===== config.mk =====
export PLATFORM = asap7
export DESIGN_NAME = sample_packer
export DESIGN_NICKNAME = d
export VERILOG_FILES = /design/src/rtl/sample_packer.sv
export SDC_FILE = /design/constraint.sdc
export NUM_CORES = 1
export LEC_CHECK = 0
export BUFFER_PORTS_ARGS = -buffer_cell BUFx2_ASAP7_75t_R
export CAP_MARGIN = 20
export CELL_PAD_IN_SITES_DETAIL_PLACEMENT = 0
export CELL_PAD_IN_SITES_GLOBAL_PLACEMENT = 2
export CORE_ASPECT_RATIO = 1.25
export CORE_MARGIN = 1
export CORE_UTILIZATION = 28
export CORNER = TC
export CTS_BUF_LIST = BUFx4_ASAP7_75t_R BUFx8_ASAP7_75t_R BUFx16f_ASAP7_75t_R
export CTS_CLUSTER_SIZE = 40
export DETAILED_ROUTE_END_ITERATION = 7
export PLACE_DENSITY = 0.7
export SETUP_SLACK_MARGIN = 2.0
export SYNTH_ARGS = -nofsm -noshare
export SYNTH_HDL_FRONTEND = slang
export SYNTH_SLANG_ARGS = --single-unit

===== constraint.sdc =====
# times in ps, capacitances in fF
create_clock -name dco_clk -period 280 [get_ports dco_clk]
set_input_delay 28 -clock dco_clk [delete_from_list [all_inputs] [get_ports dco_clk]]
set_output_delay 28 -clock dco_clk [all_outputs]
set_load 0.5 [all_outputs]

===== src/rtl/sample_packer.sv =====
`default_nettype none
// ============================================================================
// Module   : sample_packer
// Purpose  : Packs consecutive valid sample words into SPB-sample beats and
//            presents them on a valid/ready stream through a 2-entry output
//            buffer. Beats that complete while the buffer is full (and not
//            being popped) are dropped, counted and flagged.
// Ports    : dco_clk       - sole clock
//            rst_n         - asynchronous active-low reset
//            sample_word   - sample from word_assembler (WORD_W)
//            word_valid    - sample_word valid this cycle
//            test_mode     - selects ramp source (only with the macro)
//            overflow_clr  - single-cycle clear of overflow
//            m_data        - packed beat, sample k at [WORD_W*k +: WORD_W]
//            m_valid       - output buffer non-empty
//            m_ready       - consumer accepts beat on m_valid && m_ready
//            overflow      - sticky drop flag
//            drop_count    - saturating count of dropped beats (DROP_W)
// Config   : define SAMPLE_PACKER_RAMP_EN to build the test ramp source.
// Revision : 1.0 - initial release
// ============================================================================
module sample_packer #(
    parameter int WORD_W = 16,
    parameter int SPB    = 4,
    parameter int DROP_W = 16
) (
    input  logic                  dco_clk,
    input  logic                  rst_n,
    input  logic [WORD_W-1:0]     sample_word,
    input  logic                  word_valid,
    input  logic                  test_mode,
    input  logic                  overflow_clr,
    output logic [WORD_W*SPB-1:0] m_data,
    output logic                  m_valid,
    input  logic                  m_ready,
    output logic                  overflow,
    output logic [DROP_W-1:0]     drop_count
);

    localparam int                 c_IDX_W   = (SPB > 2) ? $clog2(SPB) : 1;
    localparam int                 c_BEAT_W  = WORD_W * SPB;
    localparam logic [c_IDX_W-1:0] c_LAST_IDX = c_IDX_W'(SPB - 1);

    // ------------------------------------------------------------------
    // Sample source selection
    // ------------------------------------------------------------------
    logic [WORD_W-1:0] w_sample;

`ifdef SAMPLE_PACKER_RAMP_EN
    logic [WORD_W-1:0] r_ramp;

    always_ff @(posedge dco_clk or negedge rst_n) begin
        if (!rst_n) begin
            r_ramp <= '0;
        end else if (word_valid && test_mode) begin
            r_ramp <= r_ramp + 1'b1;
        end
    end

    assign w_sample = test_mode ? r_ramp : sample_word;
`else
    logic w_unused_test_mode;
    assign w_unused_test_mode = test_mode;
    assign w_sample           = sample_word;
`endif

    // ------------------------------------------------------------------
    // Pack stage: slots 0..SPB-2 are held in registers; the last sample
    // is taken straight from w_sample on the completing cycle so the beat
    // can be pushed on the same edge.
    // ------------------------------------------------------------------
    logic [c_IDX_W-1:0]            r_idx;
    logic [SPB-2:0][WORD_W-1:0]    r_slots;
    logic [c_BEAT_W-1:0]           w_beat;
    logic                          w_beat_done;

    assign w_beat_done = word_valid && (r_idx == c_LAST_IDX);
    assign w_beat      = {w_sample, r_slots};

    always_ff @(posedge dco_clk or negedge rst_n) begin
        if (!rst_n) begin
            r_idx <= '0;
        end else if (word_valid) begin
            r_idx <= (r_idx == c_LAST_IDX) ? '0 : r_idx + 1'b1;
        end
    end

    for (genvar k = 0; k < SPB - 1; k++) begin : g_slot
        always_ff @(posedge dco_clk or negedge rst_n) begin
            if (!rst_n) begin
                r_slots[k] <= '0;
            end else if (word_valid && (r_idx == c_IDX_W'(k))) begin
                r_slots[k] <= w_sample;
            end
        end
    end

    // ------------------------------------------------------------------
    // 2-entry output buffer
    // ------------------------------------------------------------------
    logic [c_BEAT_W-1:0] r_mem [2];
    logic                r_wptr;
    logic                r_rptr;
    logic [1:0]          r_count;
    logic [1:0]          w_count_next;
    logic                w_pop;
    logic                w_push;
    logic                w_drop;
    logic [c_BEAT_W-1:0] r_m_data;
    logic [c_BEAT_W-1:0] w_head_next;
    logic                r_m_valid;

    assign w_pop  = (r_count != 2'd0) && m_ready;
    assign w_push = w_beat_done && ((r_count != 2'd2) || w_pop);
    assign w_drop = w_beat_done && !w_push;

    always_comb begin
        w_count_next = r_count;
        case ({w_push, w_pop})
            2'b10:   w_count_next = r_count + 2'd1;
            2'b01:   w_count_next = r_count - 2'd1;
            default: w_count_next = r_count;
        endcase
    end

    // Registered copy of the next head entry so m_data is a flop output.
    // When full, a simultaneous push overwrites the slot being popped, so
    // the other slot is the new head either way.
    always_comb begin
        w_head_next = r_m_data;
        if (w_pop) begin
            if (r_count == 2'd2) begin
                w_head_next = r_mem[~r_rptr];
            end else if (w_push) begin
                w_head_next = w_beat;
            end
        end else if ((r_count == 2'd0) && w_push) begin
            w_head_next = w_beat;
        end
    end

    always_ff @(posedge dco_clk or negedge rst_n) begin
        if (!rst_n) begin
            r_mem[0]  <= '0;
            r_mem[1]  <= '0;
            r_wptr    <= 1'b0;
            r_rptr    <= 1'b0;
            r_count   <= 2'd0;
            r_m_data  <= '0;
            r_m_valid <= 1'b0;
        end else begin
            if (w_push) begin
                r_mem[r_wptr] <= w_beat;
                r_wptr        <= ~r_wptr;
            end
            if (w_pop) begin
                r_rptr <= ~r_rptr;
            end
            r_count   <= w_count_next;
            r_m_data  <= w_head_next;
            r_m_valid <= (w_count_next != 2'd0);
        end
    end

    // ------------------------------------------------------------------
    // Drop accounting: a drop in the same cycle as a clear keeps the flag
    // ------------------------------------------------------------------
    logic              r_overflow;
    logic [DROP_W-1:0] r_drop_count;

    always_ff @(posedge dco_clk or negedge rst_n) begin
        if (!rst_n) begin
            r_overflow   <= 1'b0;
            r_drop_count <= '0;
        end else begin
            if (w_drop) begin
                r_overflow <= 1'b1;
            end else if (overflow_clr) begin
                r_overflow <= 1'b0;
            end
            if (w_drop && (r_drop_count != {DROP_W{1'b1}})) begin
                r_drop_count <= r_drop_count + 1'b1;
            end
        end
    end

    assign m_data     = r_m_data;
    assign m_valid    = r_m_valid;
    assign overflow   = r_overflow;
    assign drop_count = r_drop_count;

endmodule
`default_nettype wire


==> impl_metrics.csv, run 1 <==
group,metric,value,unit
synthesis,synth_area,184,um^2
timing,drv_slew,0,
synthesis,yosys.area_share.simple,16.8,%
worst_hold_path,hold-path-endpoint,"r_mem[126]",
pwr,leakagePower,171,nW
synthesis,synthTopCellsByArea,"DFFASRHQNx1 54%, AOI21x1 9.0%, AND2x2 7.7%",
timing,period_share,99.4,%
route,dr_wl_m4,300,um
worst_setup_path,cpMaxStageDelayCell,"DFFASRHQNx1",
clock_network,clk_latency,87,ps
timing,maxSlewHeadroom,70.5,%
synthesis,ys_ff_latch,264,
route,wire_per_inst,2.49,um
clock_network,cts_max_level,1,
finish,antennaDiodeCount,0,
worst_setup_path,worstPathCellList,"OR4x1, OR4x1, OR3x2, OR4x1, XNOR2x1",
global_route,first_global_vias,11500,
worst_setup_path,r2r_setup_slack,2,ps
timing,max_freq,3590,MHz
worst_setup_path,crit_path_max_fanout,5,
worst_setup_path,regToRegStartpoint,"drop_count[0]",
finish,drive_gt1_share,36.8,%
status,outcome,"completed",
timing,hold_ws,2.24,ps
timing,finalCriticalPeriod,278,ps
timing,rsz0062_at_grt,"true",
finish,multi_input_area,74.4,um^2
floorplanning,coreArea,649,um^2
timing,max_slew.worst_pin.slew,94.4,ps
worst_hold_path,hold_path_startpoint,"sample_word[14]",
worst_hold_path,hold_path_depth,4,
pwr,p_total,0.00506,W
route,vias,12600,
pwr,ir_drop,0.00533,V
route,drtIter0Drc,214,
global_route,grtUsageTotal,7.20,%
worst_setup_path,cp-start-kind,"flip-flop",
finish,n_fill_cell,3077,
finish,seqCellArea,100,um^2
route,first_pass_iters,3,
worst_setup_path,end_kind,"flip-flop",
synthesis,synthArstFlopShare,100,%
route,wl_m2,1.78,mm
finish,area_delta_synth_final,22.1,%
synthesis,syn_avg_cell_area,0.153,um^2
route,route.m3.wl,2.46,mm
floorplanning,io_pins,104,
worst_hold_path,hold_class,"in2reg",
worst_setup_path,r2r-end,"drop_count[14]",
route,drc_errors,0,
synthesis,synth-main-ff-cell,"DFFASRHQNx1",
place,io_buffer_count,102,
place,placed_cells,1775,
worst_setup_path,worstRegToRegCells,5,
timing,setup_viol,0,
place,dpl_cell_area,213,um^2
synthesis,synth_compound_area_share,21.9,%
worst_setup_path,cpMostUsedCell,"OR4x1",
floorplanning,die-area,766,um^2
synthesis,synth_xor_area_share,1.18,%
worst_setup_path,cp_top_family,"simple AND/OR/NAND/NOR gates",
clock_network,cts_tree,"built",
flow_run,cap_violations,0,
finish,design_area,225,um^2
global_route,gr-total-overflow,0,
timing,finalSetupTns,0,ps
synthesis,synth_cell_types,21,
floorplanning,die_height,30.7,um
worst_setup_path,setup.worst_path.class,"reg2reg",
timing,final.setup_skew,8.08,ps
route,routed_wl,4.65,mm
synthesis,synth_comb_area_leader,"compound AO/OA/AOI/OAI gates",
floorplanning,start_util,28.4,%
synthesis,yosysWarnings,1,
synthesis,yosysTopAreaCell,"DFFASRHQNx1",
pwr,powerDensity,22400,nW/um^2
synthesis,ys_seq_area_share,54.3,%
timing,final_hold_viol_count,0,
worst_setup_path,critical_path.max_stage_delay,62,ps
worst_setup_path,cp.required,349,ps
place,hpwl,2.97,mm
floorplanning,rows,105,
clock_network,cts_made_buffers,16,
clock_network,path_clk_slew,18,ps
place,place_congestion,0.539,
synthesis,synthCells,1202,
clock_network,cts_sinks,264,
worst_setup_path,cp_num_buf_inv,0,
clock_network,cts_root_buf,"BUFx8",
clock_network,clk_path_buf_depth,3,
global_route,grt_pass1_wl,6.85,mm
finish,fin_nets,1667,
synthesis,synthAdderAreaFrac,0,%
floorplanning,dieWidth,25.0,um
worst_setup_path,worst_ep_arrival_time,347,ps
synthesis,synth_top_area_share,54.3,%
route,ant_nets,0,
finish,layout.cells.non_filler,1865,
global_route,grt_max_degree,58,
route,drt-vias-per-instance,6.74,
[per-layer routing]
metal	GRT usage, %	share of wire, %	up-vias
M1	-	-	4537
M3	16.0	53	547
M5	1.36	2.3	0
M2	16.2	38	7393
M6	0	0	0
M4	1.23	6.5	86
M7	0	0	-
[kinds of logic (layout without fill, tap and decap cells)]
family	after synthesis	after routing
AO/OA/AOI/OAI	384	384
AND/OR/NAND/NOR	351	352
flip-flops	264	264
buffers and inverters	189	378
XOR/XNOR	13	13
other	1	264
[area by class of cell]
| type | instances | share of cell area [%] |
|---|---|---|
| clock inverters | 4 | 0.265 |
| multi-input cells | 749 | 33.0 |
| repair buffers | 242 | 9.73 |
| tie cells | 264 | 5.13 |
| clock buffers | 24 | 2.58 |
| flip-flops and latches | 264 | 44.4 |
| inverters | 108 | 2.12 |
| well taps | 210 | 2.72 |
[registers in the layout, indices dropped and copies added, names as in the netlist]
signal	flops
m_data	64
r_idx	2
drop_count	16
r_rptr	1
m_valid	1
r_mem	128
r_count	2
r_slots	48
r_wptr	1
overflow	1
[how the worst max path moves through the flow]
stage                        from             end  slack, ps  cells after the start
floorplan           drop_count[1]  drop_count[14]        -22                      6
global route        drop_count[0]  drop_count[14]         -6                      5
detailed placement  drop_count[3]  drop_count[14]        -19                      5
CTS                 drop_count[2]  drop_count[14]       -0.1                      5
finish              drop_count[0]  drop_count[14]          2                      5
global placement    drop_count[3]  drop_count[14]        -16                      5
[cells in the final DEF (no fill, tap or decap), drive strengths merged, types with 50 or more instances in the layout]
| master | Yosys | routed |
|---|---|---|
| NOR2 | 51 | 51 |
| AO21 | 133 | 133 |
| BUF | 81 | 266 |
| TIEHI | 1 | 264 |
| DFFASRHQN | 264 | 264 |
| OR2 | 50 | 50 |
| INV | 108 | 111 |
| NAND2 | 52 | 52 |
| AND2 | 163 | 163 |
| AOI21 | 143 | 143 |
| OA211 | 67 | 67 |
[where the power goes]
| part | leakage, nW | total, W | switching [W] | internal, W |
|---|---|---|---|---|
| sequential | 48.4 | 0.00229 | 0.000423 | 0.00186 |
| clock | 9.35 | 0.000845 | 0.000407 | 0.000438 |
| combinational | 113 | 0.00192 | 0.000897 | 0.00103 |
[worst reg2reg max path: stages (launching register included)]
cell and delay (ps):
DFFASRHQNx1 62, OR4x1 46, OR4x1 43, OR3x2 46, OR4x1 49, XNOR2x1 16
[through the flow]
stage / util, % / setup WS (ps)
after floorplan: - / -22.0
after global placement: 32.8 / -16.3
after detailed placement: 32.8 / -19.3
after CTS: 34.4 / -0.106
after global routing: 34.7 / -5.66
final: 34.7 / 1.80
[Yosys cell counts, types with 3 or more instances]
cell type / count
NAND2x1: 52
DFFASRHQNx1: 264
OR4x1: 12
BUFx2: 80
AOI21x1: 143
AND2x2: 163
OA211x2: 67
OR2x2: 50
NOR2x1: 51
INVx1: 108
XNOR2x2: 7
AND3x1: 8
XNOR2x1: 6
AO21x1: 133
OAI21x1: 3
OR3x1: 12
OA21x2: 38
[repair_timing]
item                                   CTS  global route
cloned                                   1             3
endpoints found under the hold margin  139             2
pin swaps                                9             9
setup buffers                            1             7
hold buffers                            48             2
setup endpoints to repair              105           118
Note: power is estimated with default switching activity, not from simulation.
==> run 2: changes to the inputs <==
--- a/config.mk
+++ b/config.mk
@@ -10,7 +10,7 @@
 export CELL_PAD_IN_SITES_DETAIL_PLACEMENT = 0
 export CELL_PAD_IN_SITES_GLOBAL_PLACEMENT = 2
 export CORE_ASPECT_RATIO = 1.25
-export CORE_MARGIN = 1
+export CORE_MARGIN = 1.5
 export CORE_UTILIZATION = 28
 export CORNER = TC
 export CTS_BUF_LIST = BUFx4_ASAP7_75t_R BUFx8_ASAP7_75t_R BUFx16f_ASAP7_75t_R
==> run 2 against run 1 <==
Net effect: the flow now finishes with violations (negative setup slack); critical path depth rose by 2; die area rose by 7.4%; register-to-register slack got worse by 4 ps; fmax fell by 1.5%; non-clock buffer count rose by 14; worst hold slack improved by 0.29 ps; global-route usage fell by 0.54 points; sequential share of layout area fell by 0.79 points; critical endpoint is now r_mem[18]; largest power group unchanged.
==> impl_metrics.csv, run 2 (synthesis results as in run 1) <==
group,metric,value,unit
finish,area_delta_synth_final,24.3,%
clock_network,path_clk_slew,17,ps
timing,setup_viol,23,
timing,hold_ws,2.53,ps
global_route,gr-total-overflow,0,
worst_setup_path,cp_num_buf_inv,3,
timing,drv_slew,0,
route,dr_wl_m4,309,um
clock_network,clk_path_buf_depth,3,
finish,largest_reg_flops,128,
timing,finalCriticalPeriod,282,ps
route,wl_m2,1.84,mm
route,drt-vias-per-instance,6.73,
floorplanning,die_height,31.7,um
pwr,ir_drop,0.00620,V
finish,n_fill_cell,3072,
finish,seqCellArea,100,um^2
worst_setup_path,cpMaxStageDelayCell,"DFFASRHQNx1",
route,first_pass_iters,4,
global_route,grtUsageTotal,6.66,%
clock_network,clk_latency,86,ps
worst_setup_path,cp.required,343,ps
clock_network,cts_sinks,264,
floorplanning,start_util,28.4,%
timing,final_hold_viol_count,0,
worst_setup_path,cp_top_family,"simple AND/OR/NAND/NOR gates",
timing,maxSlewHeadroom,54.3,%
finish,layout_common_cells,"264 x DFFASRHQNx1, 264 x TIEHIx1, 150 x BUFx2, 143 x AND2x2, 143 x AOI21x1",
place,place_congestion,0.535,
worst_setup_path,worstRegToRegCells,7,
worst_setup_path,setup.worst_path.class,"reg2reg",
flow_run,cap_violations,0,
pwr,leakagePower,181,nW
place,io_buffer_count,102,
timing,max_freq,3540,MHz
clock_network,cts_made_buffers,17,
timing,final.setup_skew,7.66,ps
global_route,first_global_vias,11400,
floorplanning,die-area,822,um^2
worst_setup_path,end_kind,"flip-flop",
status,violations,"negative setup slack",
floorplanning,dieWidth,26.0,um
worst_setup_path,crit_path_max_fanout,28,
worst_hold_path,hold_class,"in2async",
place,hpwl,3.01,mm
global_route,grt_pass1_wl,6.91,mm
timing,max_slew.worst_pin.slew,146,ps
place,dpl_cell_area,214,um^2
worst_setup_path,cp-start-kind,"flip-flop",
pwr,powerDensity,22300,nW/um^2
floorplanning,rows,105,
worst_setup_path,cpMostUsedCell,"BUFx6f",
finish,antennaDiodeCount,0,
timing,rsz0062_at_grt,"true",
status,outcome,"complete, but fails checks",
global_route,grt_max_degree,59,
route,drc_errors,0,
worst_setup_path,r2r_setup_slack,-2,ps
finish,design_area,229,um^2
clock_network,cts_tree,"built",
route,wire_per_inst,2.45,um
worst_setup_path,r2r-end,"r_mem[18]",
route,vias,12700,
worst_setup_path,critical_path.max_stage_delay,65,ps
floorplanning,coreArea,649,um^2
worst_setup_path,worstPathCellList,"BUFx6f, OR3x2, BUFx6f, AND3x4, BUFx12f, AND2x2, AOI21x1",
clock_network,cts_root_buf,"BUFx8",
worst_setup_path,regToRegStartpoint,"r_count[1]",
finish,largest_register,"r_mem",
route,routed_wl,4.61,mm
route,route.m3.wl,2.36,mm
route,drtIter0Drc,223,
floorplanning,io_pins,104,
route,ant_nets,0,
finish,fin_nets,1682,
timing,period_share,101,%
finish,drive_gt1_share,37.3,%
clock_network,cts_max_level,1,
worst_setup_path,worst_ep_arrival_time,345,ps
timing,worst_slack,-2.42,ps
finish,multi_input_area,75.6,um^2
[run 2: per-stage QoR]
step / setup slack (ps) / utilization [%] / setup TNS [ps] / instances / total power (W)
3_3_place_gp: -16.7 / 33.0 / -73.7 / 1788 / 0.00421
2_1_floorplan: -22.0 / - / -131 / 1465 / 0.00371
3_5_place_dp: -17.9 / 33.0 / -207 / 1788 / 0.00423
4_1_cts: -4.25 / 34.9 / -4.25 / 1875 / 0.00511
5_1_grt: -11.0 / 35.3 / -642 / 1880 / 0.00533
6_report: -2.42 / 35.3 / -18.5 / 1880 / 0.00512
[run 2: worst max-delay path by stage]
| stage | from | to | slack, ps | cells after the start |
|---|---|---|---|---|
| after global routing | r_count[0] | r_mem[25] | -11 | 7 |
| after floorplan | drop_count[1] | drop_count[14] | -22 | 6 |
| after global placement | drop_count[3] | drop_count[14] | -17 | 5 |
| final | r_count[1] | r_mem[18] | -2 | 7 |
| after CTS | drop_count[3] | drop_count[14] | -4 | 5 |
| after detailed placement | drop_count[3] | drop_count[14] | -18 | 5 |
[run 2: cell type report]
class,instances,share of cell area [%]
clock buffers,18,2.26
flip-flops and latches,264,43.6
tie cells,264,5.04
well taps,210,2.67
multi-input cells,749,33.0
inverters,108,2.08
clock inverters,11,0.680
repair buffers,256,10.6
[run 2: tightest hold or removal path, stage by stage]
cell   delay (ps)
BUFx2          13
BUFx2          16
BUFx8          24
BUFx8          37
[run 2: timing repair]
item                                    CTS  global route
pin swaps                                11            18
hold buffers                             50             0
endpoints found under the setup margin   69           174
setup buffers                             4             3
endpoints found under the hold margin   148             0
gates cloned                              4             2
[run 2: power breakdown]
group | internal [W] | switching, W | leakage, nW
clock | 0.000417 | 0.000434 | 9.54
combinational | 0.00107 | 0.000905 | 123
sequential | 0.00186 | 0.000430 | 48.4
total | 0.00335 | 0.00177 | 181
[run 2: layer usage]
metal	part of all wire, %	track usage, %	up-vias
M7	0	0	-
M6	0	0	0
M5	2.1	1.09	0
M4	6.7	1.03	79
M3	51	14.3	546
M2	40	15.8	7456
M1	-	-	4569
==> run 3: changes to the inputs <==
--- a/config.mk
+++ b/config.mk
@@ -5,7 +5,8 @@
 export SDC_FILE = /design/constraint.sdc
 export NUM_CORES = 1
 export LEC_CHECK = 0
-export BUFFER_PORTS_ARGS = -buffer_cell BUFx2_ASAP7_75t_R
+export ABC_AREA = 1
+export BUFFER_PORTS_ARGS = -buffer_cell BUFx3_ASAP7_75t_R
 export CAP_MARGIN = 20
 export CELL_PAD_IN_SITES_DETAIL_PLACEMENT = 0
 export CELL_PAD_IN_SITES_GLOBAL_PLACEMENT = 2
@@ -16,7 +17,7 @@
 export CTS_BUF_LIST = BUFx4_ASAP7_75t_R BUFx8_ASAP7_75t_R BUFx16f_ASAP7_75t_R
 export CTS_CLUSTER_SIZE = 40
 export DETAILED_ROUTE_END_ITERATION = 7
-export PLACE_DENSITY = 0.7
+export PLACE_DENSITY = 0.71
 export SETUP_SLACK_MARGIN = 2.0
 export SYNTH_ARGS = -nofsm -noshare
 export SYNTH_HDL_FRONTEND = slang
==> run 3 against run 2 <==
Net effect: the flow still finishes with violations (negative setup slack); critical path depth unchanged; flip-flop and latch count unchanged; setup slack better by 1.0 ps; worst hold slack better by 0.72 ps; area after synthesis up 5.5%; sequential share of layout area down 1.2 points; routed wire length down 3.6%; clock skew up 0.97 ps; final area up 2.9%; critical endpoint is now m_data[39]; largest power group is now combinational logic.
==> impl_metrics.csv, run 3 <==
group,metric,value,unit
route,routed_wl,4.45,mm
pwr,p_sw,0.00188,W
synthesis,synth_top_area_share,51.4,%
timing,finalSetupTns,-2.17,ps
floorplanning,dieWidth,26.6,um
global_route,grtUsageTotal,6.07,%
finish,final_common_cell,"AO21x1",
pwr,swShare,35.9,%
pwr,clkPwrFrac,15.9,%
status,outcome,"complete, but fails checks",
finish,area_delta_synth_final,21.2,%
synthesis,synthCells,1360,
finish,design_area,236,um^2
worst_setup_path,crit_start,"r_idx[1]",
worst_setup_path,cp-start-kind,"flip-flop",
finish,drive_gt1_share,19.5,%
global_route,grt_max_degree,71,
worst_setup_path,worst_ep_arrival_time,345,ps
clock_network,cts_made_buffers,16,
clock_network,cts_max_level,1,
timing,final.setup_skew,8.63,ps
route,drc_errors,0,
global_route,grt_pass1_wl,6.68,mm
synthesis,synthTopCellsByArea,"DFFASRHQNx1 51%, AO21x1 16%, NOR2x1 14%",
pwr,p_int,0.00337,W
timing,drv_slew,0,
synthesis,syn_avg_cell_area,0.143,um^2
pwr,pwr-share-seq,40.7,%
route,wire_per_inst,2.20,um
clock_network,cts_root_buf,"BUFx8",
synthesis,ys_seq_area_share,51.4,%
finish,largest_register,"r_mem",
clock_network,path_clk_slew,16,ps
floorplanning,start_util,28.3,%
worst_setup_path,end_kind,"flip-flop",
synthesis,synthArstFlopShare,100,%
timing,rsz0062_at_grt,"true",
pwr,powerDensity,22300,nW/um^2
synthesis,synth-main-ff-cell,"DFFASRHQNx1",
worst_setup_path,cp.required,344,ps
floorplanning,die_height,32.5,um
synthesis,ys_ff_latch,264,
place,io_buffer_count,102,
timing,worst_slack,-1.39,ps
clock_network,cts_tree,"built",
clock_network,clk_path_buf_depth,3,
worst_setup_path,regToRegStartpoint,"r_idx[1]",
timing,final_hold_viol_count,0,
place,hpwl,2.85,mm
finish,layout_common_cells,"354 x AO21x1, 307 x NOR2x1, 264 x DFFASRHQNx1, 264 x TIEHIx1, 161 x INVx1",
timing,finalCriticalPeriod,281,ps
worst_hold_path,hold_class,"in2async",
pwr,ir_drop,0.00603,V
route,drtIter0Drc,210,
clock_network,cts_sinks,264,
finish,largest_reg_flops,128,
timing,setup_viol,3,
timing,max_freq,3550,MHz
global_route,first_global_vias,11800,
synthesis,synth_area,195,um^2
floorplanning,rows,108,
pwr,p_comb_share,43.3,%
finish,n_fill_cell,3219,
synthesis,yosysTopAreaCell,"DFFASRHQNx1",
timing,max_slew.worst_pin.slew,173,ps
floorplanning,die-area,863,um^2
route,vias,12900,
status,violations,"negative setup slack",
clock_network,clk_latency,87,ps
synthesis,synth_cell_types,30,
synthesis,yosysWarnings,1,
synthesis,synth_common_cells,"355 x AO21x1, 321 x NOR2x1, 264 x DFFASRHQNx1",
synthesis,post-synth-top-count-cell,"AO21x1",
timing,period_share,100,%
route,first_pass_iters,4,
flow_run,cap_violations,0,
worst_setup_path,crit_path_max_fanout,48,
place,place_congestion,0.532,
worst_setup_path,setup.worst_path.class,"reg2reg",
floorplanning,coreArea,687,um^2
finish,antennaDiodeCount,0,
finish,fin_nets,1815,
timing,maxSlewHeadroom,46.1,%
route,ant_nets,0,
floorplanning,io_pins,104,
pwr,leakagePower,170,nW
global_route,gr-total-overflow,0,
place,dpl_cell_area,221,um^2
route,drt-vias-per-instance,6.40,
-- run 3: changes by cell type after synthesis, sizes merged, moves of 12 or more --
| cell | before | now |
|---|---|---|
| NAND2 | 52 | 38 |
| AO21 | 133 | 355 |
| NOR2 | 51 | 324 |
| INV | 108 | 175 |
| AOI21 | 143 | 3 |
| OA21 | 38 | 17 |
| OR4 | 12 | 0 |
| XOR2 | 0 | 14 |
| OR2 | 50 | 1 |
| OAI21 | 3 | 62 |
| OA211 | 67 | 0 |
| AND2 | 163 | 2 |
-- run 3: final timing paths --
check	to	slack (ps)	cells after the start
setup / recovery	m_data[39]	-1	7
hold / removal	m_data[55]	3	4
setup reg to reg	m_data[39]	-1	7
hold reg to reg	drop_count[15]	62	1
max in group asynchronous	m_data[33]	207	4
min in group dco_clk	r_mem[48]	5	5
-- run 3: power by group through the flow --
stage / sequential, W / combinational [W] / clock (W)
2_1_floorplan: 0.00212 / 0.00175 / 0
3_3_place_gp: 0.00216 / 0.00218 / 0
3_5_place_dp: 0.00216 / 0.00219 / 0
4_1_cts: 0.00214 / 0.00222 / 0.000856
5_1_grt: 0.00217 / 0.00241 / 0.000887
6_report: 0.00214 / 0.00228 / 0.000837
-- run 3: cell families after synthesis --
group / synth area share [%]
compound gates: 21.1
simple gates: 17.6
buf+inv: 8.58
xor+xnor: 1.32
flops: 51.4
other cells: 0.0225
-- run 3: cell type report --
class | count | area [um^2] | area share [%]
Clock buffer | 21 | 5.72 | 2.42
Clock inverter | 7 | 0.496 | 0.210
Inverter | 175 | 7.90 | 3.35
Multi-Input combinational cell | 832 | 78.6 | 33.3
Sequential cell | 264 | 100 | 42.4
Tap cell | 216 | 6.30 | 2.67
Tie cell | 264 | 11.5 | 4.89
Timing Repair Buffer | 240 | 25.2 | 10.7
-- run 3: metal layers --
metal / routed length [um] / global-route usage (%) / vias to the layer above / part of all wire, %
M2: 1840 / 14.4 / 7495 / 41
M1: - / - / 4880 / -
M7: 0 / 0 / - / 0
M4: 293 / 1.34 / 76 / 6.6
M3: 2230 / 12.7 / 469 / 50
M6: 0 / 0 / 0 / 0
M5: 88 / 1.09 / 0 / 2.0
-- run 3: worst max-delay path, stage by stage (launching register included) --
cell and delay, ps:
DFFASRHQNx1 66, INVx2 15, AND3x4 30, INVx4 10, AO21x2 36, BUFx24 35
NOR2x1 21, AO21x1 18
-- run 3: what timing repair did --
item | 4_1_cts | 5_1_grt
hold buffers | 55 | 0
endpoints found under the setup margin | 9 | 123
setup buffers | 0 | 11
pin swaps | 0 | 6
cloned | 0 | 5
endpoints found under the hold margin | 156 | 0
-- run 3: per-stage QoR --
stage                     worst slack, ps  hold slack, ps  instances  utilization [%]  total power, W
after floorplan                      10.0            6.84       1623                -         0.00387
after global placement               8.52            39.4       1920             32.2         0.00434
after detailed placement             5.41            40.2       1920             32.2         0.00436
after CTS                            1.46           0.462       2003             33.7         0.00521
after global routing                -6.24           0.481       2019             34.4         0.00547
final                               -1.39            3.25       2019             34.4         0.00525
